This design was run with modified .lib files in place of the original ASAP7 PDK's. Gate delays, capacitances and power were changed (see the excerpt below), so these are not the results of the original ASAP7. The PDK's .lef, .gds and wire RC files are unchanged.

<file path="src/rtl/cam_pkg.sv">
// cam_pkg: shared state encoding and RGB565 field positions for the
// OV7670 capture front end.
package cam_pkg;

    typedef enum logic [1:0] {
        IDLE,
        WAIT_VS_HIGH,
        WAIT_VS_LOW,
        ACTIVE
    } cam_state_t;

    localparam int CAM_H_PIXELS = 640;
    localparam int CAM_V_LINES  = 480;

    // MSB of each RGB565 field: R[15:11], G[10:5], B[4:0]
    localparam int RGB_R_MSB = 15;
    localparam int RGB_G_MSB = 10;
    localparam int RGB_B_MSB = 4;

endpackage

</file>
<file path="src/rtl/cam_pixel_pack.sv">
// cam_pixel_pack: pairs sensor bytes into RGB565 words and reduces each
// word to a 3-bit pixel; flags a dangling first byte at line end.
module cam_pixel_pack
    import cam_pkg::*;
(
    input  logic       pclk,
    input  logic       reset_n,
    input  logic       i_active,
    input  logic       i_flush,
    input  logic [7:0] data_in,
    input  logic       h_ref,
    input  logic       h_ref_q,
    output logic       pix_stb,
    output logic [2:0] pix_rgb,
    output logic       odd_err
);

    logic        r_phase;
    logic [7:0]  r_byte0;
    logic [15:0] w_word;
    logic        w_line_end;
    logic        w_phase_nxt;
    logic        w_unused;

    assign w_word      = {r_byte0, data_in};
    assign w_line_end  = h_ref_q & ~h_ref;
    assign w_phase_nxt = r_phase ^ h_ref;
    assign pix_stb     = i_active & h_ref & r_phase;
    assign pix_rgb     = {w_word[RGB_R_MSB], w_word[RGB_G_MSB], w_word[RGB_B_MSB]};
    assign odd_err     = i_active & (w_line_end | i_flush) & w_phase_nxt;
    assign w_unused    = ^w_word;

    always_ff @(posedge pclk or negedge reset_n) begin
        if (!reset_n) begin
            r_phase <= 1'b0;
            r_byte0 <= '0;
        end else begin
            if (!i_active || w_line_end || i_flush)
                r_phase <= 1'b0;
            else if (h_ref)
                r_phase <= ~r_phase;
            if (i_active && h_ref && !r_phase)
                r_byte0 <= data_in;
        end
    end

endmodule

</file>
<file path="src/rtl/camera_capture.sv">
// camera_capture: v_sync-locked OV7670 pixel capture with frame-buffer
// addressing; CAPTURE_DECIMATE_EN keeps only even-x/even-y pixels.
module camera_capture
    import cam_pkg::*;
#(
    parameter int H_PIXELS = CAM_H_PIXELS,
    parameter int V_LINES  = CAM_V_LINES,
    parameter int ADDR_W   = 19
) (
    input  logic              pclk,
    input  logic              reset_n,
    input  logic [7:0]        data_in,
    input  logic              h_ref,
    input  logic              v_sync,
    input  logic              enable,
    output logic [2:0]        pixel_out,
    output logic              pixel_valid,
    output logic [ADDR_W-1:0] pixel_addr,
    output logic [9:0]        x_count,
    output logic [9:0]        y_count,
    output logic              frame_start,
    output logic              frame_done,
    output logic              overrun
);

    localparam logic [9:0]        LP_H  = 10'(H_PIXELS);
    localparam logic [9:0]        LP_V  = 10'(V_LINES);
    localparam logic [9:0]        LP_X1 = 10'd1;
    localparam logic [ADDR_W-1:0] LP_A1 = ADDR_W'(1);

    cam_state_t        r_state;
    cam_state_t        w_state_nxt;
    logic              r_vs_q;
    logic              r_href_q;
    logic [9:0]        r_sx;
    logic [9:0]        r_sy;
    logic [9:0]        r_ox;
    logic [9:0]        r_oy;
    logic [ADDR_W-1:0] r_addr;
    logic              r_line_px;
    logic              r_line_em;

    logic              w_active;
    logic              w_start;
    logic              w_frame_end;
    logic              w_eol;
    logic              w_stb;
    logic              w_odd_err;
    logic              w_in_bounds;
    logic              w_keep;
    logic              w_emit;
    logic [2:0]        w_rgb;

    cam_pixel_pack u_pack (
        .pclk     (pclk),
        .reset_n  (reset_n),
        .i_active (w_active),
        .i_flush  (w_frame_end),
        .data_in  (data_in),
        .h_ref    (h_ref),
        .h_ref_q  (r_href_q),
        .pix_stb  (w_stb),
        .pix_rgb  (w_rgb),
        .odd_err  (w_odd_err)
    );

    assign w_active    = (r_state == ACTIVE);
    // a frame end with h_ref still high closes the line in the same cycle
    assign w_eol       = w_active & ((r_href_q & ~h_ref) | (w_frame_end & h_ref));
    assign w_in_bounds = (r_sx < LP_H) && (r_sy < LP_V);
`ifdef CAPTURE_DECIMATE_EN
    assign w_keep      = ~r_sx[0] & ~r_sy[0];
`else
    assign w_keep      = 1'b1;
`endif
    assign w_emit      = w_stb & w_in_bounds & w_keep;
    assign y_count     = r_oy;

    always_comb begin
        w_state_nxt = r_state;
        w_start     = 1'b0;
        w_frame_end = 1'b0;
        unique case (r_state)
            IDLE: begin
                if (enable)
                    w_state_nxt = WAIT_VS_HIGH;
            end
            WAIT_VS_HIGH: begin
                if (v_sync)
                    w_state_nxt = WAIT_VS_LOW;
            end
            WAIT_VS_LOW: begin
                if (!v_sync) begin
                    w_start     = 1'b1;
                    w_state_nxt = ACTIVE;
                end
            end
            ACTIVE: begin
                if (v_sync && !r_vs_q) begin
                    w_frame_end = 1'b1;
                    w_state_nxt = enable ? WAIT_VS_LOW : IDLE;
                end
            end
            default: w_state_nxt = IDLE;
        endcase
    end

    always_ff @(posedge pclk or negedge reset_n) begin
        if (!reset_n)
            r_state <= IDLE;
        else
            r_state <= w_state_nxt;
    end

    always_ff @(posedge pclk or negedge reset_n) begin
        if (!reset_n) begin
            r_vs_q      <= 1'b0;
            r_href_q    <= 1'b0;
            r_sx        <= '0;
            r_sy        <= '0;
            r_ox        <= '0;
            r_oy        <= '0;
            r_addr      <= '0;
            r_line_px   <= 1'b0;
            r_line_em   <= 1'b0;
            pixel_out   <= '0;
            pixel_valid <= 1'b0;
            pixel_addr  <= '0;
            x_count     <= '0;
            frame_start <= 1'b0;
            frame_done  <= 1'b0;
            overrun     <= 1'b0;
        end else begin
            r_vs_q      <= v_sync;
            r_href_q    <= h_ref;
            pixel_valid <= w_emit;
            frame_start <= w_start;
            frame_done  <= w_frame_end;

            if (w_emit) begin
                pixel_out  <= w_rgb;
                pixel_addr <= r_addr;
                x_count    <= r_ox;
                r_addr     <= r_addr + LP_A1;
                r_ox       <= r_ox + LP_X1;
                r_line_em  <= 1'b1;
            end

            if (w_stb) begin
                r_line_px <= 1'b1;
                if (r_sx < LP_H)
                    r_sx <= r_sx + LP_X1;
            end

            if ((w_stb && !w_in_bounds) || w_odd_err)
                overrun <= 1'b1;

            if (w_eol) begin
                r_sx      <= '0;
                r_ox      <= '0;
                r_line_px <= 1'b0;
                r_line_em <= 1'b0;
                if ((r_line_px || w_stb) && r_sy < LP_V)
                    r_sy <= r_sy + LP_X1;
                if (r_line_em || w_emit)
                    r_oy <= r_oy + LP_X1;
            end

            if (w_start) begin
                r_sx       <= '0;
                r_sy       <= '0;
                r_ox       <= '0;
                r_oy       <= '0;
                r_addr     <= '0;
                r_line_px  <= 1'b0;
                r_line_em  <= 1'b0;
                pixel_addr <= '0;
                x_count    <= '0;
                overrun    <= 1'b0;
            end
        end
    end

endmodule

</file>
<file path="config.mk">
export PLATFORM = asap7
export DESIGN_NAME = camera_capture
export DESIGN_NICKNAME = d
export VERILOG_FILES = /design/src/rtl/cam_pkg.sv /design/src/rtl/cam_pixel_pack.sv /design/src/rtl/camera_capture.sv
export SDC_FILE = /design/constraint.sdc
export NUM_CORES = 1
export LEC_CHECK = 0
export ABC_AREA = 1
export BUFFER_PORTS_ARGS = -buffer_cell BUFx2_ASAP7_75t_R
export CORE_UTILIZATION = 48
export CORNER = WC
export CTS_CLUSTER_SIZE = 10
export DETAILED_ROUTE_END_ITERATION = 10
export PLACE_DENSITY = 0.78
export SYNTH_ARGS = -nofsm -noshare
export SYNTH_HDL_FRONTEND = slang
export SYNTH_SLANG_ARGS = --single-unit
export WC_NLDM_LIB_FILES = /design/modified/asap7sc7p5t_AO_RVT_SS_nldm_211120.lib /design/modified/asap7sc7p5t_INVBUF_RVT_SS_nldm_220122.lib /design/modified/asap7sc7p5t_OA_RVT_SS_nldm_211120.lib /design/modified/asap7sc7p5t_SIMPLE_RVT_SS_nldm_211120.lib /design/modified/asap7sc7p5t_SEQ_RVT_SS_nldm_220123.lib
</file>
<file path="constraint.sdc">
# times in ps, capacitances in fF
create_clock -name pclk -period 560 [get_ports pclk]
set_input_delay 56 -clock pclk [delete_from_list [all_inputs] [get_ports pclk]]
set_output_delay 56 -clock pclk [all_outputs]
set_load 0.5 [all_outputs]
</file>
<file path="asap7_excerpts/config.mk">
# Excerpt of asap7/config.mk
# A value set with ?= is a default, which the design's own settings replace.
export DONT_USE_CELLS          = *x1p*_ASAP7* *xp*_ASAP7*
export DONT_USE_CELLS          += SDF* ICG*
export PLACE_DENSITY ?= 0.60
export MIN_ROUTING_LAYER       ?= M2
export MIN_CLK_ROUTING_LAYER   ?= M4
export MAX_ROUTING_LAYER       ?= M7
</file>
<file path="asap7_excerpts/tech.lef">
# Excerpt of asap7/lef/asap7_tech_1x_201209.lef
LAYER M2
  TYPE ROUTING ;
  DIRECTION HORIZONTAL ;
  WIDTH 0.018 ;
  PITCH 0.045 0.036 ;
END M2
LAYER M3
  TYPE ROUTING ;
  DIRECTION VERTICAL ;
  PITCH 0.036 ;
  WIDTH 0.018 ;
END M3
LAYER M4
  TYPE ROUTING ;
  DIRECTION HORIZONTAL ;
  PITCH 0.048 ;
  WIDTH 0.024 ;
END M4
LAYER M5
  TYPE ROUTING ;
  DIRECTION VERTICAL ;
  PITCH 0.048 ;
  WIDTH 0.024 ;
END M5
LAYER M6
  TYPE ROUTING ;
  DIRECTION HORIZONTAL ;
  PITCH 0.064 ;
  WIDTH 0.032 ;
END M6
LAYER M7
  TYPE ROUTING ;
  DIRECTION VERTICAL ;
  PITCH 0.064 ;
  WIDTH 0.032 ;
  TYPE ROUTING ;
  DIRECTION VERTICAL ;
END M7
# Excerpt of asap7/lef/asap7sc7p5t_28_R_1x_220121a.lef
SITE asap7sc7p5t
  CLASS CORE ;
  SIZE 0.054 BY 0.270 ;
END asap7sc7p5t
</file>
<file path="asap7_excerpts/setRC.tcl">
# Excerpt of asap7/setRC.tcl
# Resistance in kohm and capacitance in fF, per um of wire. Final timing uses extracted values instead.
set_layer_rc -layer M2 -resistance 4.62311E-02 -capacitance 1.84542E-01
set_layer_rc -layer M3 -resistance 3.63251E-02 -capacitance 1.53955E-01
set_layer_rc -layer M4 -resistance 2.03083E-02 -capacitance 1.89434E-01
set_layer_rc -layer M5 -resistance 1.93005E-02 -capacitance 1.71593E-01
set_layer_rc -layer M6 -resistance 1.18619E-02 -capacitance 1.76146E-01
set_layer_rc -layer M7 -resistance 1.25311E-02 -capacitance 1.47030E-01
set_wire_rc -signal -resistance 3.23151E-02 -capacitance 1.73323E-01
set_wire_rc -clock -resistance 5.13971E-02 -capacitance 1.44549E-01
</file>
<file path="asap7_excerpts/modified/cells.lib">
/* modified .lib: these are not the original PDK's values */
/* Excerpt of the modified library that the flow read. Cells: for some kinds of gate, the type with
   the most instances after synthesis (run 1). It also covers part of the worst setup path after
   layout (run 1). Some of that path's arcs have their delay table, with only the index points near
   the path's slews and loads. The other tables are samples, cut to their first index points. Units
   and nominal conditions, the same in each file, are given once. Other cells, attributes and tables
   are omitted. */
/* /design/modified/asap7sc7p5t_AO_RVT_SS_nldm_211120.lib (modified) */
library (asap7sc7p5t_AO_RVT_SS_nldm_211120) {
  delay_model : table_lookup;
  capacitive_load_unit (1,ff);
  leakage_power_unit : "1pW";
  time_unit : "1ps";
  voltage_unit : "1V";
  nom_voltage : 0.63;
  lu_table_template (delay_template_7x7_x1) {
    variable_1 : input_net_transition;
    variable_2 : total_output_net_capacitance;
  }
  cell (AO22x1_ASAP7_75t_R) {
    area : 0.13122;
    leakage_power () {
      value : 2265.18;
    }
    pin (Y) {
      direction : output;
      function : "(A1 * A2) + (B1 * B2)";
      max_capacitance : 46.08;
      timing () {
        related_pin : "A1";
        timing_sense : positive_unate;
        timing_type : combinational;
        cell_rise (delay_template_7x7_x1) {
          index_1 ("5, 10");
          index_2 ("0.72, 1.44");
          values ( \
            "25.7596, 30.5574", \
            "26.906, 31.7034" \
          );
        }
      }
    }
    pin (A1) {
      direction : input;
      capacitance : 0.514174;
      rise_capacitance : 0.514174;
      fall_capacitance : 0.512105;
    }
    pin (A2) {
      direction : input;
      capacitance : 0.563405;
      rise_capacitance : 0.55989;
      fall_capacitance : 0.563405;
    }
    pin (B1) {
      direction : input;
      capacitance : 0.547319;
      rise_capacitance : 0.547319;
      fall_capacitance : 0.540238;
    }
    pin (B2) {
      direction : input;
      capacitance : 0.585164;
      rise_capacitance : 0.585164;
      fall_capacitance : 0.584893;
    }
  }
}
/* /design/modified/asap7sc7p5t_INVBUF_RVT_SS_nldm_220122.lib (modified) */
library (asap7sc7p5t_INVBUF_RVT_SS_nldm_211120) {
  lu_table_template (delay_template_7x7_x1) {
    variable_1 : input_net_transition;
    variable_2 : total_output_net_capacitance;
  }
  cell (BUFx3_ASAP7_75t_R) {
    area : 0.08748;
    leakage_power () {
      value : 5403.1;
    }
    pin (Y) {
      direction : output;
      function : "A";
      max_capacitance : 92.16;
      timing () {
        related_pin : "A";
        timing_sense : positive_unate;
        timing_type : combinational;
        cell_rise (delay_template_7x7_x1) {
          index_1 ("5, 10, 20");
          index_2 ("1.44, 2.88, 5.76");
          values ( \
            "21.3962, 25.1334, 31.7577", \
            "23.151, 26.8723, 33.5093", \
            "26.8717, 30.5683, 37.1962" \
          );
        }
      }
    }
    pin (A) {
      direction : input;
      capacitance : 0.622969;
      rise_capacitance : 0.622915;
      fall_capacitance : 0.622969;
    }
  }
  cell (INVx1_ASAP7_75t_R) {
    area : 0.04374;
    leakage_power () {
      value : 1117.31;
    }
    pin (Y) {
      direction : output;
      function : "!A";
      max_capacitance : 46.08;
    }
    pin (A) {
      direction : input;
      capacitance : 0.787122;
      rise_capacitance : 0.787122;
      fall_capacitance : 0.786232;
    }
  }
  cell (INVx2_ASAP7_75t_R) {
    area : 0.05832;
    pin (Y) {
      direction : output;
      function : "!A";
      max_capacitance : 92.16;
      timing () {
        related_pin : "A";
        timing_sense : negative_unate;
        timing_type : combinational;
        cell_rise (delay_template_7x7_x1) {
          index_1 ("20, 40, 80");
          index_2 ("2.88, 5.76");
          values ( \
            "17.6437, 26.0885", \
            "23.699, 32.9097", \
            "31.7142, 44.6839" \
          );
        }
      }
    }
    pin (A) {
      direction : input;
      capacitance : 1.50873;
      rise_capacitance : 1.50873;
      fall_capacitance : 1.5064;
    }
  }
}
/* /design/modified/asap7sc7p5t_OA_RVT_SS_nldm_211120.lib (modified) */
library (asap7sc7p5t_OA_RVT_SS_nldm_211120) {
  lu_table_template (delay_template_7x7_x1) {
    variable_1 : input_net_transition;
    variable_2 : total_output_net_capacitance;
  }
  cell (OAI21x1_ASAP7_75t_R) {
    area : 0.11664;
    leakage_power () {
      value : 3742.05;
    }
    pin (Y) {
      direction : output;
      function : "(!A1 * !A2) + (!B)";
      max_capacitance : 46.08;
      timing () {
        related_pin : "A1";
        timing_sense : negative_unate;
        timing_type : combinational;
        cell_rise (delay_template_7x7_x1) {
          index_1 ("5, 10");
          index_2 ("0.72, 1.44, 2.88");
          values ( \
            "14.5076, 18.9968, 27.8372", \
            "15.862, 20.3298, 29.2338" \
          );
        }
      }
    }
    pin (A1) {
      direction : input;
      capacitance : 1.24417;
      rise_capacitance : 1.24417;
      fall_capacitance : 1.23236;
    }
    pin (A2) {
      direction : input;
      capacitance : 1.05798;
      rise_capacitance : 1.05798;
      fall_capacitance : 1.05572;
    }
    pin (B) {
      direction : input;
      capacitance : 1.41275;
      rise_capacitance : 1.41163;
      fall_capacitance : 1.41275;
    }
  }
}
/* /design/modified/asap7sc7p5t_SIMPLE_RVT_SS_nldm_211120.lib (modified) */
library (asap7sc7p5t_SIMPLE_RVT_SS_nldm_211120) {
  lu_table_template (delay_template_7x7_x1) {
    variable_1 : input_net_transition;
    variable_2 : total_output_net_capacitance;
  }
  power_lut_template (power_template_7x7_x1) {
    variable_1 : input_transition_time;
    variable_2 : total_output_net_capacitance;
  }
  cell (AND2x2_ASAP7_75t_R) {
    area : 0.08748;
    pin (Y) {
      direction : output;
      function : "(A * B)";
      max_capacitance : 92.16;
      timing () {
        related_pin : "A";
        timing_sense : positive_unate;
        timing_type : combinational;
        cell_rise (delay_template_7x7_x1) {
          index_1 ("80, 160");
          index_2 ("11.52, 23.04, 46.08");
          values ( \
            "44.6967, 65.4646, 106.838", \
            "50.9906, 72.0647, 113.305" \
          );
        }
      }
    }
    pin (A) {
      direction : input;
      capacitance : 0.536995;
      rise_capacitance : 0.536995;
      fall_capacitance : 0.524585;
    }
    pin (B) {
      direction : input;
      capacitance : 0.588466;
      rise_capacitance : 0.587866;
      fall_capacitance : 0.588466;
    }
  }
  cell (AND3x1_ASAP7_75t_R) {
    area : 0.08748;
    leakage_power () {
      value : 2035.53;
    }
    pin (Y) {
      direction : output;
      function : "(A * B * C)";
      max_capacitance : 46.08;
      internal_power () {
        related_pin : "C";
        rise_power (power_template_7x7_x1) {
          index_1 ("5, 10");
          index_2 ("0.72, 1.44");
          values ( \
            "0.106618, 0.11058", \
            "0.104073, 0.107947" \
          );
        }
      }
    }
    pin (A) {
      direction : input;
      capacitance : 0.658402;
      rise_capacitance : 0.656455;
      fall_capacitance : 0.658402;
    }
    pin (B) {
      direction : input;
      capacitance : 0.61336;
      rise_capacitance : 0.61336;
      fall_capacitance : 0.602381;
    }
    pin (C) {
      direction : input;
      capacitance : 0.612412;
      rise_capacitance : 0.612412;
      fall_capacitance : 0.599311;
    }
  }
  cell (NAND2x1_ASAP7_75t_R) {
    area : 0.08748;
    leakage_power () {
      value : 2488.56;
    }
    pin (Y) {
      direction : output;
      function : "(!A) + (!B)";
      max_capacitance : 46.08;
      timing () {
        related_pin : "B";
        timing_sense : negative_unate;
        timing_type : combinational;
        cell_fall (delay_template_7x7_x1) {
          index_1 ("80, 160");
          index_2 ("2.88, 5.76, 11.52");
          values ( \
            "22.6443, 31.727, 46.1867", \
            "29.7328, 42.3581, 60.9711" \
          );
        }
      }
      internal_power () {
        related_pin : "B";
        rise_power (power_template_7x7_x1) {
          index_1 ("5, 10, 20");
          index_2 ("0.72, 1.44, 2.88");
          values ( \
            "0.184252, 0.190016, 0.194208", \
            "0.176685, 0.183901, 0.188899", \
            "0.170809, 0.174702, 0.181988" \
          );
        }
      }
    }
    pin (A) {
      direction : input;
      capacitance : 1.17462;
      rise_capacitance : 1.17462;
      fall_capacitance : 1.13337;
    }
    pin (B) {
      direction : input;
      capacitance : 1.17404;
      rise_capacitance : 1.17393;
      fall_capacitance : 1.17404;
    }
  }
  cell (NOR2x1_ASAP7_75t_R) {
    area : 0.08748;
    leakage_power () {
      value : 1947.64;
    }
    pin (Y) {
      direction : output;
      function : "(!A * !B)";
      max_capacitance : 46.08;
      timing () {
        related_pin : "A";
        timing_sense : negative_unate;
        timing_type : combinational;
        cell_rise (delay_template_7x7_x1) {
          index_1 ("5, 10");
          index_2 ("0.72, 1.44, 2.88");
          values ( \
            "12.4108, 16.5494, 24.7362", \
            "13.8634, 18.0326, 26.2531" \
          );
        }
      }
    }
    pin (A) {
      direction : input;
      capacitance : 1.40091;
      rise_capacitance : 1.36051;
      fall_capacitance : 1.40091;
    }
    pin (B) {
      direction : input;
      capacitance : 1.42392;
      rise_capacitance : 1.42392;
      fall_capacitance : 1.42136;
    }
  }
  cell (OR2x2_ASAP7_75t_R) {
    area : 0.08748;
    pin (Y) {
      direction : output;
      function : "(A) + (B)";
      max_capacitance : 92.16;
      timing () {
        related_pin : "B";
        timing_sense : positive_unate;
        timing_type : combinational;
        cell_fall (delay_template_7x7_x1) {
          index_1 ("10, 20, 40");
          index_2 ("1.44, 2.88");
          values ( \
            "22.6622, 25.952", \
            "24.4408, 27.7384", \
            "28.3728, 31.6443" \
          );
        }
      }
    }
    pin (A) {
      direction : input;
      capacitance : 0.510877;
      rise_capacitance : 0.501814;
      fall_capacitance : 0.510877;
    }
    pin (B) {
      direction : input;
      capacitance : 0.525767;
      rise_capacitance : 0.525767;
      fall_capacitance : 0.52468;
    }
  }
  cell (OR3x1_ASAP7_75t_R) {
    area : 0.08748;
    leakage_power () {
      value : 1706.47;
    }
    pin (Y) {
      direction : output;
      function : "(A) + (B) + (C)";
      max_capacitance : 46.08;
    }
    pin (A) {
      direction : input;
      capacitance : 0.593113;
      rise_capacitance : 0.593113;
      fall_capacitance : 0.592314;
    }
    pin (B) {
      direction : input;
      capacitance : 0.551775;
      rise_capacitance : 0.544654;
      fall_capacitance : 0.551775;
    }
    pin (C) {
      direction : input;
      capacitance : 0.552338;
      rise_capacitance : 0.542689;
      fall_capacitance : 0.552338;
    }
  }
  cell (TIEHIx1_ASAP7_75t_R) {
    area : 0.04374;
    leakage_power () {
      value : 2.8213;
    }
    pin (H) {
      direction : output;
      function : "1";
    }
  }
  cell (XOR2x2_ASAP7_75t_R) {
    area : 0.16038;
    leakage_power () {
      value : 3884.01;
    }
    pin (Y) {
      direction : output;
      function : "(A * !B) + (!A * B)";
      max_capacitance : 92.16;
      timing () {
        related_pin : "A";
        timing_sense : positive_unate;
        timing_type : combinational;
        when : "!B";
        cell_rise (delay_template_7x7_x1) {
          index_1 ("5, 10, 20");
          index_2 ("1.44, 2.88");
          values ( \
            "23.9735, 28.4046", \
            "25.0306, 29.4522", \
            "26.8516, 31.2731" \
          );
        }
      }
    }
    pin (A) {
      direction : input;
      capacitance : 1.13532;
      rise_capacitance : 1.0499;
      fall_capacitance : 1.13532;
    }
    pin (B) {
      direction : input;
      capacitance : 1.20755;
      rise_capacitance : 1.20755;
      fall_capacitance : 1.19682;
    }
  }
}
/* /design/modified/asap7sc7p5t_SEQ_RVT_SS_nldm_220123.lib (modified) */
library (asap7sc7p5t_SEQ_RVT_SS_nldm_220123) {
  lu_table_template (delay_template_7x7) {
    variable_1 : input_net_transition;
    variable_2 : total_output_net_capacitance;
  }
  power_lut_template (passive_power_template_7x1) {
    variable_1 : input_transition_time;
  }
  cell (DFFASRHQNx1_ASAP7_75t_R) {
    area : 0.37908;
    leakage_power () {
      value : 9890.84;
    }
    pin (QN) {
      direction : output;
      function : "IQN";
      max_capacitance : 46.08;
      timing () {
        related_pin : "CLK";
        timing_sense : non_unate;
        timing_type : rising_edge;
        cell_fall (delay_template_7x7) {
          index_1 ("40, 80");
          index_2 ("1.44, 2.88, 5.76, 11.52");
          values ( \
            "77.6218, 88.4237, 104.027, 128.892", \
            "86.0214, 96.824, 112.444, 137.312" \
          );
        }
      }
    }
    pin (CLK) {
      direction : input;
      capacitance : 0.512099;
      rise_capacitance : 0.512099;
      fall_capacitance : 0.511407;
      internal_power () {
        when : "(!D * !RESETN * !SETN * !QN)";
        rise_power (passive_power_template_7x1) {
          index_1 ("5, 10, 20");
          values ( \
            "0.180428, 0.179092, 0.176975" \
          );
        }
      }
    }
    pin (D) {
      direction : input;
      capacitance : 0.622817;
      rise_capacitance : 0.622817;
      fall_capacitance : 0.615598;
    }
    pin (RESETN) {
      direction : input;
      capacitance : 0.830749;
      rise_capacitance : 0.830749;
      fall_capacitance : 0.827258;
    }
    pin (SETN) {
      direction : input;
      capacitance : 1.21116;
      rise_capacitance : 1.21116;
      fall_capacitance : 1.21056;
    }
    ff (IQN,IQNN) {
      clear : "!SETN";
      clocked_on : "CLK";
      next_state : "!D";
      preset : "!RESETN";
    }
  }
}
</file>
The following results are with the modified .lib, not the original.
# Word level (Yosys, flattened, before mapping)
# Cells that the tools add are included.
# Widths: inputs -> output; s select.
# totals
register_bits,110
# classes
bitwise_logic,13
n_eq_ne,7
add_sub_neg,5
reduce_logical,29
mux,39
magnitude_cmp,2
# ops
operator,count
$mux 10,15
$mux 19,4
$add 10x1->10 const B,4
$add 19x1->19 const B,1
$mux 1,14
$reduce_bool 2->1,6
$lt 10x10->1 const B,1
$lt 10x9->1 const B,1
$mux 2,5
$reduce_bool 3->1,3
$and 1x1->1,8
$ne 2x2->1 const B,4
$pmux 2 s4,1
$logic_and 1x1->1,6
$reduce_and 2->1,3
$logic_or 1x1->1,5
$eq 2x2->1 const B,2
$logic_not 1->1,4
$reduce_and 4->1,1
$eq 2x1->1 const B,1
$logic_not 2->1,1
$not 1->1,2
$or 1x1->1,2
$xor 1x1->1,1

# Logic depth before layout (Yosys ltp)
# Gate-level depths: netlist (run 1).
# logic_depth
word_depth,10
ltp_mapped,11

# By module
# Synthesis (run 1) repeated with hierarchy kept, for this count alone.
# hier_totals
cells_unflattened,599
hier_area_um2,84.958
# modules_own_cells
module,area_per_inst_um2,cells_each,n_inst
camera_capture,81.794,573,1
cam_pixel_pack,3.164,26,1

# Worst setup path after synthesis (run 1)
# No wires, ideal clock.
# synth_path
path_type,reg2reg
startpoint,reg r_sy[7]
endpoint,reg r_oy[4] (netlist: y_count[4])
slack_ps,244.6
stages_incl_launch_ff,12
setup_ps,25.4
path_buffers,1
arrival_time_ps,290.1
cell_sequence,DFFASRHQNx1 -> INVx1 -> AND2x2 -> NAND2x1 -> AND2x4 -> NAND2x2 -> NAND3x2 -> AND2x4 -> BUFx12f -> INVx6 -> NAND2x1 -> NAND2x1
# synth_via
elab_chain_cells,6
# synth_rtl
element,line,source
"start, declared",camera_capture.sv:36,logic [9:0] r_sy;
"start signal, assigned",camera_capture.sv:164,r_sy <= r_sy + LP_X1;
$lt 10x9->1,camera_capture.sv:70,assign w_in_bounds = (r_sx < LP_H) && (r_sy < LP_V);
$logic_and 1x1->1,camera_capture.sv:70,
$and 1x1->1,camera_capture.sv:76,assign w_emit = w_stb & w_in_bounds & w_keep;
$logic_or 1x1->1,camera_capture.sv:165,if (r_line_em || w_emit)
$reduce_bool 2->1 (no source line),-,
$reduce_and 2->1 (no source line),-,
"end signal, assigned",camera_capture.sv:166,r_oy <= r_oy + LP_X1;
"end, declared",camera_capture.sv:38,logic [9:0] r_oy;
# Every way passes these cells.
# A chain may end at the register's enable or synchronous reset.

# Worst setup path after layout (run 1)
# layout_path
startpoint,reg r_state[0]
endpoint,reg r_ox[3]
# layout_via
elab_chain_cells,7
# layout_rtl
element,line,source
"start, declared",camera_capture.sv:31,cam_state_t r_state;
"start signal, assigned",camera_capture.sv:112,r_state <= w_state_nxt;
$eq 2x2->1,"camera_capture.sv:67, camera_capture.sv:83",
$mux 1,camera_capture.sv:83,unique case (r_state)
$and 1x1->1,camera_capture.sv:69,assign w_eol = w_active & ((r_href_q & ~h_ref) | (w_frame_end & h_ref));
$or 1x1->1,camera_capture.sv:69,
$and 1x1->1,camera_capture.sv:69,
$mux 10,camera_capture.sv:158,if (w_eol) begin
$mux 10,camera_capture.sv:169,if (w_start) begin
"end signal, assigned",camera_capture.sv:145,r_ox <= r_ox + LP_X1;
"end, declared",camera_capture.sv:37,logic [9:0] r_ox;
# Parallel ways exist; a longest one is shown, timed or not.

# Cells and area after synthesis (run 1), for the excerpt's cell types
# synth_cell_usage
cell_type,count,area_um2
NAND2x1,124,10.848
DFFASRHQNx1,104,39.424
INVx1,102,4.461
AND3x1,53,4.636
AND2x2,50,4.374
AO22x1,26,3.412
XOR2x2,21,3.368
OR3x1,13,1.137
BUFx3,7,0.612
NOR2x1,7,0.612
OAI21x1,6,0.700
OR2x2,3,0.262
INVx2,3,0.175
TIEHIx1,1,0.044
other types (21),84,11.037
total,604,85.103

# Slew, load and delay along the final worst setup path (run 1)
# Loads are pin plus wire capacitance. Wire resistance can move a delay away from a plain table lookup.
# layout_path_start
path_type,reg2reg
launch_clk_at_ps,99.8
# layout_path_arcs
cell_type,arc,edge_in_out,input_wire_delay_ps,input_slew_ps,output_load_fF,cell_delay_ps
DFFASRHQNx1,CLK -> QN,rise -> fall,0.0,49.9,3.41,93.3
INVx2,A -> Y,fall -> rise,0.3,50.4,3.21,26.9
AND2x2,B -> Y,rise -> rise,0.1,32.4,4.84,27.3
AND3x2,B -> Y,rise -> rise,0.8,24.6,17.63,55.3
AND2x2,A -> Y,rise -> rise,4.8,81.9,34.13,81.5
NAND2x1,B -> Y,rise -> fall,3.7,150.8,3.08,29.7
OR2x2,B -> Y,fall -> fall,0.1,36.0,2.03,28.9
NAND2x1,B -> Y,fall -> rise,0.1,13.4,0.80,8.8
AND3x1,A -> Y,rise -> rise,0.1,16.6,0.66,19.6
# layout_capture
arrival_time_ps,481.0
t_required_ps,637.8
slack_ps,156.8

The following results are with the modified .lib, not the original.
==> reports/results.tsv, run 1 <==
metric	value	unit
synthesis warning total	1	
# Max-Cap Violations	0	
Initial Util	48.4	%
total leakage power	1840	nW
total of buffers placed on input and output ports	53	
worst max-slew margin expressed relative to the limit	21.1	%
minimum setup slack among reg-to-reg paths	157	ps
global-route wire length before repair	2200	um
ordered list of cells on the worst path	INVx2, AND2x2, AND3x2, AND2x2, NAND2x1, OR2x2, NAND2x1, AND3x1	
flip-flop and latch area	39.4	um^2
Synth area leaders	DFFASRHQNx1_ASAP7_75t_R, NAND2x1_ASAP7_75t_R, AND3x1_ASAP7_75t_R	
number of setup violations in the final report	0	
horizontal extent of the die	15.3	um
share of synthesized area occupied by flip-flops and latches	46.3	%
routed vias	5287	
chip height	15.3	um
Setup TNS Final	0	ps
starting DRC count in detailed routing	133	
Worst Path Class, Setup	reg2reg	
mean number of vias per cell	6.11	
Core Box Area	176	um^2
leading cell type in the layout, fill and taps excluded	NAND2x1_ASAP7_75t_R	
buffer type at the clock tree root	BUFx4_ASAP7_75t_R	
GPL Wtd Cong	0.532	
vias in the first global route	4837	
source-to-sink clock delay at the later pin of the worst-skew pair	100	ps
layout overhead on the synthesized area	14.1	%
total routing usage reported by global routing	7.23	%
H-tree lvl count	3	
worst reg2reg endpoint	r_ox[3]	
number of slew-limit violations in the final report	0	
worst hold path class	in2async	
top achievable clock speed	2.48	GHz
Max Fanout on Critical Path	40	
worst flop-to-flop path startpoint	r_state[0]	
Post-CTS Repair Setup Buffers	0	
number of flip-flops and latches in the synthesized netlist	104	
CTS tree	done	
final wirelength	1310	um
most used flip-flop cell after synthesis	DFFASRHQNx1_ASAP7_75t_R	
remaining global-route overflow	0	
Detail Route Antenna Nets	0	
first-pass detailed-route iteration total	2	
# nets final	776	
layout filler cell count	925	
Mapped Area	85.1	um^2
TritonCTS Buffers	9	
setup repair after global routing missed its margin	no	
pin count of the biggest net entering global routing	74	
worst-margin pin slew	252	ps
number of placed I/O pins	59	
async set or reset register ratio after synthesis	100	%
area occupied by multi-input gates	38.5	um^2
status	finished, final reports clean	
data required time at the worst endpoint	638	ps
detailed-route DRC error count	0	
post-synth top area cell	DFFASRHQNx1_ASAP7_75t_R	
non-filler cells in the finished layout	866	
wl on M2	532	um
shortest period the worst path allows	403	ps
count of cell types in the netlist	35	
share of Yosys cell area claimed by the top area cell type	46.3	%
Routed wire per std cell	1.51	um
fraction of layout instances using a drive strength above 1	22.9	%
endpoint arrival time on the critical path	481	ps
Max clock buf depth	2	
sort of element at the start of the critical path	flip-flop	
worst reg-to-reg path cell count	8	
uppermost layer routed	M5	
number of instances in the synthesized netlist	604	
M4 routed wirelength	99	um
maximum resistive drop on vdd	1930	uV
clk_skew	8.20	ps
total inserted antenna cells	0	
mean post-synth cell area	0.141	um^2
die area	235	um^2
placed cell count	842	
final critical-path share of the clock period	72.0	%
power density cells	3970	nW/um^2
clock tree sinks	104	
Worst setup EP type	flip-flop	
critical-path cell with the highest stage delay	DFFASRHQNx1_ASAP7_75t_R	
source of the critical timing path	r_state[0]	
leading cell types in the layout, fill and taps excluded	NAND2x1_ASAP7_75t_R, DFFASRHQNx1_ASAP7_75t_R, TIEHIx1_ASAP7_75t_R	
Worst-path clk slew	51	ps
delay of the slowest cell on the worst path	93	ps
wire length on M3	636	um
site row count	49	
total half-perimeter wirelength after legalization and detailed placement	949	um
Final Hold Viols	0	
-- worst max path at each step --
stage | to | slack [ps] | depth (start not counted)
floorplan | y_count[4] | 245 | 11
global placement | r_ox[3] | 170 | 8
detailed placement | r_ox[3] | 169 | 8
CTS | r_ox[3] | 159 | 8
global route | r_sy[4] | 144 | 8
finish | r_ox[3] | 157 | 8
-- area by class of cell --
type	instances	area share, %
Clock buffer	12	1.64
Tie cell	104	4.69
Tap cell	98	2.94
Timing Repair Buffer	63	4.85
Multi-Input combinational cell	371	39.7
Sequential cell	104	40.6
Inverter	110	5.23
Clock inverter	4	0.375
-- power by group --
group | total (W) | leakage, nW | internal [W] | switching [W]
Clock | 0.000114 | 64.0 | 0.0000475 | 0.0000665
Sequential | 0.000122 | 478 | 0.000108 | 0.0000139
Combinational | 0.000149 | 1300 | 0.0000586 | 0.0000888
-- synth_stat cells, types with 5 or more instances --
master,n
OAI21x1_ASAP7_75t_R,6
INVx1_ASAP7_75t_R,102
DFFASRHQNx1_ASAP7_75t_R,104
AO22x1_ASAP7_75t_R,26
BUFx2_ASAP7_75t_R,5
OR3x1_ASAP7_75t_R,13
BUFx3_ASAP7_75t_R,7
NAND2x1_ASAP7_75t_R,124
NAND3x1_ASAP7_75t_R,27
AND3x1_ASAP7_75t_R,53
AO21x1_ASAP7_75t_R,15
XOR2x2_ASAP7_75t_R,21
NOR2x1_ASAP7_75t_R,7
AND2x2_ASAP7_75t_R,50
-- worst max-delay path, delay by kind of cell, from the launching register on --
family / cells / cell delay (ps)
and+or+nand+nor: 7 / 251
buffers and inverters: 1 / 27
DFF: 1 / 93
-- metrics by stage --
step | util (%) | hold WS (ps) | instance area [um^2] | setup slack (ps) | total power [W]
after global placement | 53.8 | 67.8 | 94.5 | 170 | 0.000273
after global routing | 55.2 | 0.530 | 97.1 | 144 | 0.000401
final | 55.2 | 0.539 | 97.1 | 157 | 0.000385
after CTS | 55.2 | 3.50 | 97.0 | 159 | 0.000387
after detailed placement | 53.8 | 68.1 | 94.5 | 169 | 0.000274
after floorplan | - | 34.5 | 89.6 | 245 | 0.000259
-- state kept, by name, indices dropped and copies added, names as in the netlist, 3 cells and up --
| name | flops |
|---|---|
| pixel_addr | 19 |
| y_count | 10 |
| r_addr | 19 |
| r_sx | 10 |
| x_count | 10 |
| r_ox | 10 |
| pixel_out | 3 |
| r_sy | 10 |
-- metal layers --
metal	vias to the layer above	global-route usage, %
M7	-	0
M6	0	0
M5	0	2.60
M4	40	1.81
M3	225	14.2
M2	2929	17.0
M1	2093	-
-- repair_timing --
item,4_1_cts,5_1_grt
endpoints found under the setup margin,0,0
resized for setup,0,0
hold buffers,7,1
endpoints found under the hold margin,6,1
-- cell families after synthesis --
| kind of cell | share of synthesized area [%] |
|---|---|
| AOI/OAI and AO/OA | 7.95 |
| xor gates and xnor gates | 3.96 |
| buffers and inverters | 8.38 |
| DFF | 46.3 |
| other | 0.0514 |
| and+or+nand+nor | 33.3 |
Power figures use the tool's default switching activity.
==> run 2: changes to the inputs <==
--- a/config.mk
+++ b/config.mk
@@ -11,7 +11,7 @@
 export CORNER = WC
 export CTS_CLUSTER_SIZE = 10
 export DETAILED_ROUTE_END_ITERATION = 10
-export PLACE_DENSITY = 0.78
+export PLACE_DENSITY = 0.81
 export SYNTH_ARGS = -nofsm -noshare
 export SYNTH_HDL_FRONTEND = slang
 export SYNTH_SLANG_ARGS = --single-unit
==> constraint.sdc (replaced) <==
# times in ps, capacitances in fF
create_clock -name pclk -period 335 [get_ports pclk]
set_input_delay 33.5 -clock pclk [delete_from_list [all_inputs] [get_ports pclk]]
set_output_delay 33.5 -clock pclk [all_outputs]
set_load 0.5 [all_outputs]
The following results are with the modified .lib, not the original.
==> run 2 against run 1 <==
Net effect: clock-buffer cell count did not move; critical path depth fell by 1; die area did not move; sequential share of layout area fell by 1.3 points; setup slack got worse by 140 ps; clock power rose by 81%; cell area rose by 3.2%; non-clock buffer count rose by 33; wire length rose by 1.8%; worst hold slack improved by 9.5 ps; critical path type unchanged.
==> reports/results.tsv, run 2 (synthesis gave the netlist of run 1 again) <==
metric	value	unit
Max Fanout on Critical Path	16	
Worst Path Class, Setup	reg2reg	
total routing usage reported by global routing	7.41	%
status	finished, final reports clean	
Max clock buf depth	2	
maximum resistive drop on vdd	3720	uV
leading cell types in the layout, fill and taps excluded	NAND2x1_ASAP7_75t_R, DFFASRHQNx1_ASAP7_75t_R, TIEHIx1_ASAP7_75t_R	
Core Box Area	176	um^2
Initial Util	48.4	%
mean number of vias per cell	5.92	
buffer type at the clock tree root	BUFx4_ASAP7_75t_R	
final non-filler cell area	100	um^2
Detail Route Antenna Nets	0	
Top Registers	pixel_addr x19, r_addr x19	
sort of element at the start of the critical path	flip-flop	
clk_skew	9.10	ps
TritonCTS Buffers	9	
non-filler cells in the finished layout	899	
starting DRC count in detailed routing	124	
number of slew-limit violations in the final report	0	
layout overhead on the synthesized area	17.7	%
clock tree sinks	104	
Routed wire per std cell	1.48	um
Post-DP Area	96.3	um^2
ordered list of cells on the worst path	INVx2, OR3x2, BUFx2, NAND2x1, NAND3x1, NAND2x1, NAND2x1	
die area	235	um^2
area occupied by multi-input gates	38.6	um^2
number of placed I/O pins	59	
fraction of layout instances using a drive strength above 1	26.1	%
delay of the slowest cell on the worst path	95	ps
M4 routed wirelength	110	um
placed cell count	862	
worst hold path class	in2reg	
source-to-sink clock delay at the later pin of the worst-skew pair	100	ps
Final Hold Viols	0	
total half-perimeter wirelength after legalization and detailed placement	978	um
Worst setup EP type	flip-flop	
remaining global-route overflow	0	
flip-flop and latch area	39.4	um^2
worst-margin pin slew	159	ps
wire length on M3	671	um
final critical-path share of the clock period	96.2	%
number of setup violations in the final report	0	
final wirelength	1330	um
horizontal extent of the die	15.3	um
site row count	49	
data required time at the worst endpoint	412	ps
worst max-slew margin expressed relative to the limit	50.4	%
layout filler cell count	966	
vias in the first global route	5093	
total of buffers placed on input and output ports	53	
top achievable clock speed	3.10	GHz
shortest period the worst path allows	322	ps
first-pass detailed-route iteration total	4	
# nets final	809	
Setup TNS Final	0	ps
setup repair after global routing missed its margin	no	
total leakage power	1980	nW
critical-path cell with the highest stage delay	BUFx2_ASAP7_75t_R	
Worst-path clk slew	48	ps
total inserted antenna cells	0	
leading cell type in the layout, fill and taps excluded	NAND2x1_ASAP7_75t_R	
chip height	15.3	um
pin count of the biggest net entering global routing	35	
routed vias	5324	
GPL Wtd Cong	0.546	
CTS tree	done	
global-route wire length before repair	2260	um
# Max-Cap Violations	0	
detailed-route DRC error count	0	
H-tree lvl count	3	
power density cells	6690	nW/um^2
endpoint arrival time on the critical path	400	ps
most frequent cell on the critical path	NAND2x1_ASAP7_75t_R	
wl on M2	521	um
run 2: worst paths after layout:
check / startpoint / to / slack, ps / cells past startpoint
max: r_state[0] / y_count[9] / 13 / 7
min: enable / r_state[1] / 10 / 6
min in group asynchronous: reset_n / pixel_addr[11] / 19 / 4
max reg2reg: r_state[0] / y_count[9] / 13 / 7
max in group asynchronous: reset_n / pixel_out[0] / 270 / 4
min reg2reg: pixel_addr[12] / pixel_addr[12] / 67 / 1
run 2: through the flow:
stage / utilization [%] / setup WS [ps] / hold WS [ps] / total power, W
after global placement: 54.8 / 11.5 / 52.9 / 0.000465
after CTS: 56.8 / 0.214 / 7.87 / 0.000674
final: 57.0 / 12.7 / 10.0 / 0.000670
after floorplan: - / 19.6 / 12.0 / 0.000432
after global routing: 57.0 / 3.88 / 4.89 / 0.000697
after detailed placement: 54.8 / 8.07 / 53.6 / 0.000467
run 2: per-layer routing:
metal  part of all wire, %  up-vias  track usage (%)
M2                      39     2933             16.9
M4                     8.3       33             2.24
M3                      50      199             15.1
M5                     2.2        0             2.19
M1                       -     2159                -
M7                       0        -                0
M6                       0        0                0
run 2: repair_timing:
action	4_1_cts	5_1_grt
hold buffers	16	0
setup endpoints to repair	0	20
endpoints found under the hold margin	44	0
setup buffers	0	5
run 2: worst max-delay path: cells and delay by family, from the launching register on:
kind	cells	cell delay, ps
buffers and inverters	2	120
DFF	1	85
and+or+nand+nor	5	90
run 2: report_power, final:
group / switching, W / total (W) / internal, W
clock: 0.000109 / 0.000206 / 0.0000966
sequential: 0.0000221 / 0.000203 / 0.000180
combinational: 0.000152 / 0.000262 / 0.000108
run 2: area by class of cell:
class / instances / share of cell area, %
Multi-Input combinational cell: 371 / 38.5
Tap cell: 98 / 2.85
Sequential cell: 104 / 39.3
Tie cell: 104 / 4.54
Clock inverter: 4 / 0.335
Clock buffer: 12 / 1.86
Timing Repair Buffer: 96 / 7.51
Inverter: 110 / 5.06
==> run 3: changes to the inputs <==
--- a/config.mk
+++ b/config.mk
@@ -5,7 +5,6 @@
 export SDC_FILE = /design/constraint.sdc
 export NUM_CORES = 1
 export LEC_CHECK = 0
-export ABC_AREA = 1
 export BUFFER_PORTS_ARGS = -buffer_cell BUFx2_ASAP7_75t_R
 export CORE_UTILIZATION = 48
 export CORNER = WC
The following results are with the modified .lib, not the original.
==> run 3 against run 2 <==
Net effect: sequential power grew 23%; clock skew grew 0.23 ps; largest power group unchanged; cell area decreased by 4.3%; the flow now finishes with violations (negative setup slack); largest cell class unchanged.
==> reports/results.tsv, run 3 <==
metric	value	unit
leading cell type in the layout, fill and taps excluded	BUFx2_ASAP7_75t_R	
routed vias	5339	
# Max-Cap Violations	0	
Synth area leaders	DFFASRHQNx1_ASAP7_75t_R, OAI22x1_ASAP7_75t_R, XOR2x2_ASAP7_75t_R	
number of slew-limit violations in the final report	0	
share of synthesized area occupied by flip-flops and latches	52.0	%
clk_skew	9.32	ps
sort of element at the start of the critical path	flip-flop	
GPL Wtd Cong	0.557	
total leakage power	1910	nW
M3 Usage GRT	17.4	%
status	finished with violations	
number of setup violations in the final report	50	
vias in the first global route	5099	
horizontal extent of the die	14.6	um
Worst setup endpoint	r_addr[0]	
GR peak layer	M2	
worst-margin pin slew	247	ps
wire length on M3	742	um
Max clock buf depth	2	
maximum resistive drop on vdd	2760	uV
total half-perimeter wirelength after legalization and detailed placement	966	um
top achievable clock speed	2.89	GHz
die area	212	um^2
final critical-path share of the clock period	103	%
# nets final	725	
final core occ	61.6	%
number of instances in the synthesized netlist	475	
async set or reset register ratio after synthesis	100	%
violated checks	negative setup slack	
most used standard cell by instance count after synthesis	DFFASRHQNx1_ASAP7_75t_R	
pin count of the biggest net entering global routing	40	
clock tree sinks	104	
post-synth top area cell	DFFASRHQNx1_ASAP7_75t_R	
H-tree lvl count	3	
Worst Setup Slack post-DPL	-25.8	ps
share of Yosys cell area claimed by the top area cell type	52.0	%
most used flip-flop cell after synthesis	DFFASRHQNx1_ASAP7_75t_R	
total routing usage reported by global routing	8.52	%
synthesis warning total	1	
Core Box Area	156	um^2
number of flip-flops and latches in the synthesized netlist	104	
first-pass detailed-route iteration total	4	
detailed-route DRC error count	0	
Detail Route Antenna Nets	0	
Initial Util	48.7	%
worst reg2reg endpoint	r_addr[0]	
wl on M2	499	um
global-route wire length before repair	2370	um
layout filler cell count	687	
number of placed I/O pins	59	
worst hold path class	in2reg	
M4 routed wirelength	162	um
worst flop-to-flop path startpoint	r_state[0]	
site row count	46	
top cells by instance count after synthesis	DFFASRHQNx1_ASAP7_75t_R, INVx1_ASAP7_75t_R, OAI22x1_ASAP7_75t_R, AND3x1_ASAP7_75t_R	
TritonCTS Buffers	9	
leading cell types in the layout, fill and taps excluded	BUFx2_ASAP7_75t_R, DFFASRHQNx1_ASAP7_75t_R, TIEHIx1_ASAP7_75t_R	
global routing usage on M4	2.58	%
shortest period the worst path allows	346	ps
Setup WS post-layout	-10.8	ps
Worst Path Class, Setup	reg2reg	
fraction of layout instances using a drive strength above 1	36.1	%
setup repair after global routing missed its margin	yes	
remaining global-route overflow	0	
Worst setup EP type	flip-flop	
Mapped Area	75.8	um^2
count of cell types in the netlist	35	
chip height	14.6	um
mean post-synth cell area	0.160	um^2
buffer type at the clock tree root	BUFx4_ASAP7_75t_R	
worst reg-to-reg path cell count	8	
source-to-sink clock delay at the later pin of the worst-skew pair	103	ps
total of buffers placed on input and output ports	53	
Max Fanout on Critical Path	5	
Worst-path clk slew	51	ps
power density cells	7890	nW/um^2
Routed wire per std cell	1.78	um
Setup TNS Final	-282	ps
CTS tree	done	
endpoint arrival time on the critical path	427	ps
final wirelength	1440	um
M2 Track Usage GR	19.3	%
Top Registers	pixel_addr x19, r_addr x19	
source of the critical timing path	r_state[0]	
layout overhead on the synthesized area	26.5	%
worst max-slew margin expressed relative to the limit	22.9	%
minimum setup slack among reg-to-reg paths	-11	ps
total inserted antenna cells	0	
data required time at the worst endpoint	416	ps
mean number of vias per cell	6.60	
starting DRC count in detailed routing	129	
Final Hold Viols	0	
run 3: changes by cell type after synthesis, sizes merged, moves of 9 or more:
cell   before  now
AND3       54   27
BUF        18   35
NAND2     128   13
NAND3      28    1
AO22       26    0
INV       110   60
OR4         1   20
AND2       54   24
OR5         0   14
OAI21       6   17
OR3        15   24
OAI22       0   33
run 3: worst min-delay path by stage:
stage,from,end,cells after the start,slack (ps)
after global routing,enable,r_state[1],5,4
final,enable,r_state[1],5,9
after CTS,data_in[7],u_pack.r_byte0[7],4,6
after detailed placement,h_ref,r_href_q,1,51
after floorplan,reset_n,frame_done,0,12
after global placement,h_ref,r_href_q,1,51
run 3: kinds of logic (layout without fill, tap and decap cells):
logic type / after synthesis / after routing / share of synthesized area [%]
AO/OA/AOI/OAI: 102 / 104 / 17.1
other: 1 / 104 / 0.0577
AND/OR/NAND/NOR: 151 / 153 / 18.6
XOR/XNOR: 22 / 22 / 4.65
flip-flops: 104 / 104 / 52.0
buffers and inverters: 95 / 230 / 7.65
run 3: layout make-up:
cell class / instances / area, um^2 / area share, %
Sequential cell: 104 / 39.4 / 41.1
Tie cell: 104 / 4.55 / 4.74
Tap cell: 92 / 2.68 / 2.80
Timing Repair Buffer: 154 / 13.2 / 13.7
Clock buffer: 11 / 1.47 / 1.54
Multi-Input combinational cell: 279 / 31.4 / 32.8
Inverter: 60 / 2.73 / 2.84
Clock inverter: 5 / 0.496 / 0.517
run 3: critical path: stages (launching register included):
cell                     delay (ps)
DFFASRHQNx1_ASAP7_75t_R          92
BUFx6f_ASAP7_75t_R               39
INVx4_ASAP7_75t_R                12
OR3x1_ASAP7_75t_R                28
INVx3_ASAP7_75t_R                23
AO21x2_ASAP7_75t_R               51
BUFx2_ASAP7_75t_R                40
NOR2x1_ASAP7_75t_R               14
AO21x2_ASAP7_75t_R               21
run 3: through the flow:
step	hold slack [ps]	total power (W)	instance area [um^2]	instances
floorplan	12.0	0.000463	80.9	578
global placement	50.7	0.000525	89.8	756
detailed placement	51.3	0.000530	89.8	756
CTS	6.09	0.000751	95.4	804
global route	4.03	0.000784	95.9	809
finish	9.38	0.000757	95.9	809
run 3: what timing repair did:
action	CTS	global route
gates resized for setup	16	3
setup buffers	13	4
cloned	4	1
endpoints found under the setup margin	68	50
hold endpoints to repair	39	0
hold buffers	15	0
pin swaps	16	10
run 3: power by group:
part	switching, W	internal [W]
Clock	0.000116	0.0000775
Sequential	0.0000371	0.000211
Combinational	0.000161	0.000152
Total	0.000315	0.000440
run 3: routing by layer:
layer | part of all wire, % | vias to the layer above
M7 | 0 | -
M2 | 35 | 2955
M3 | 52 | 343
M1 | - | 2006
M4 | 11 | 35
M5 | 2.2 | 0
M6 | 0 | 0
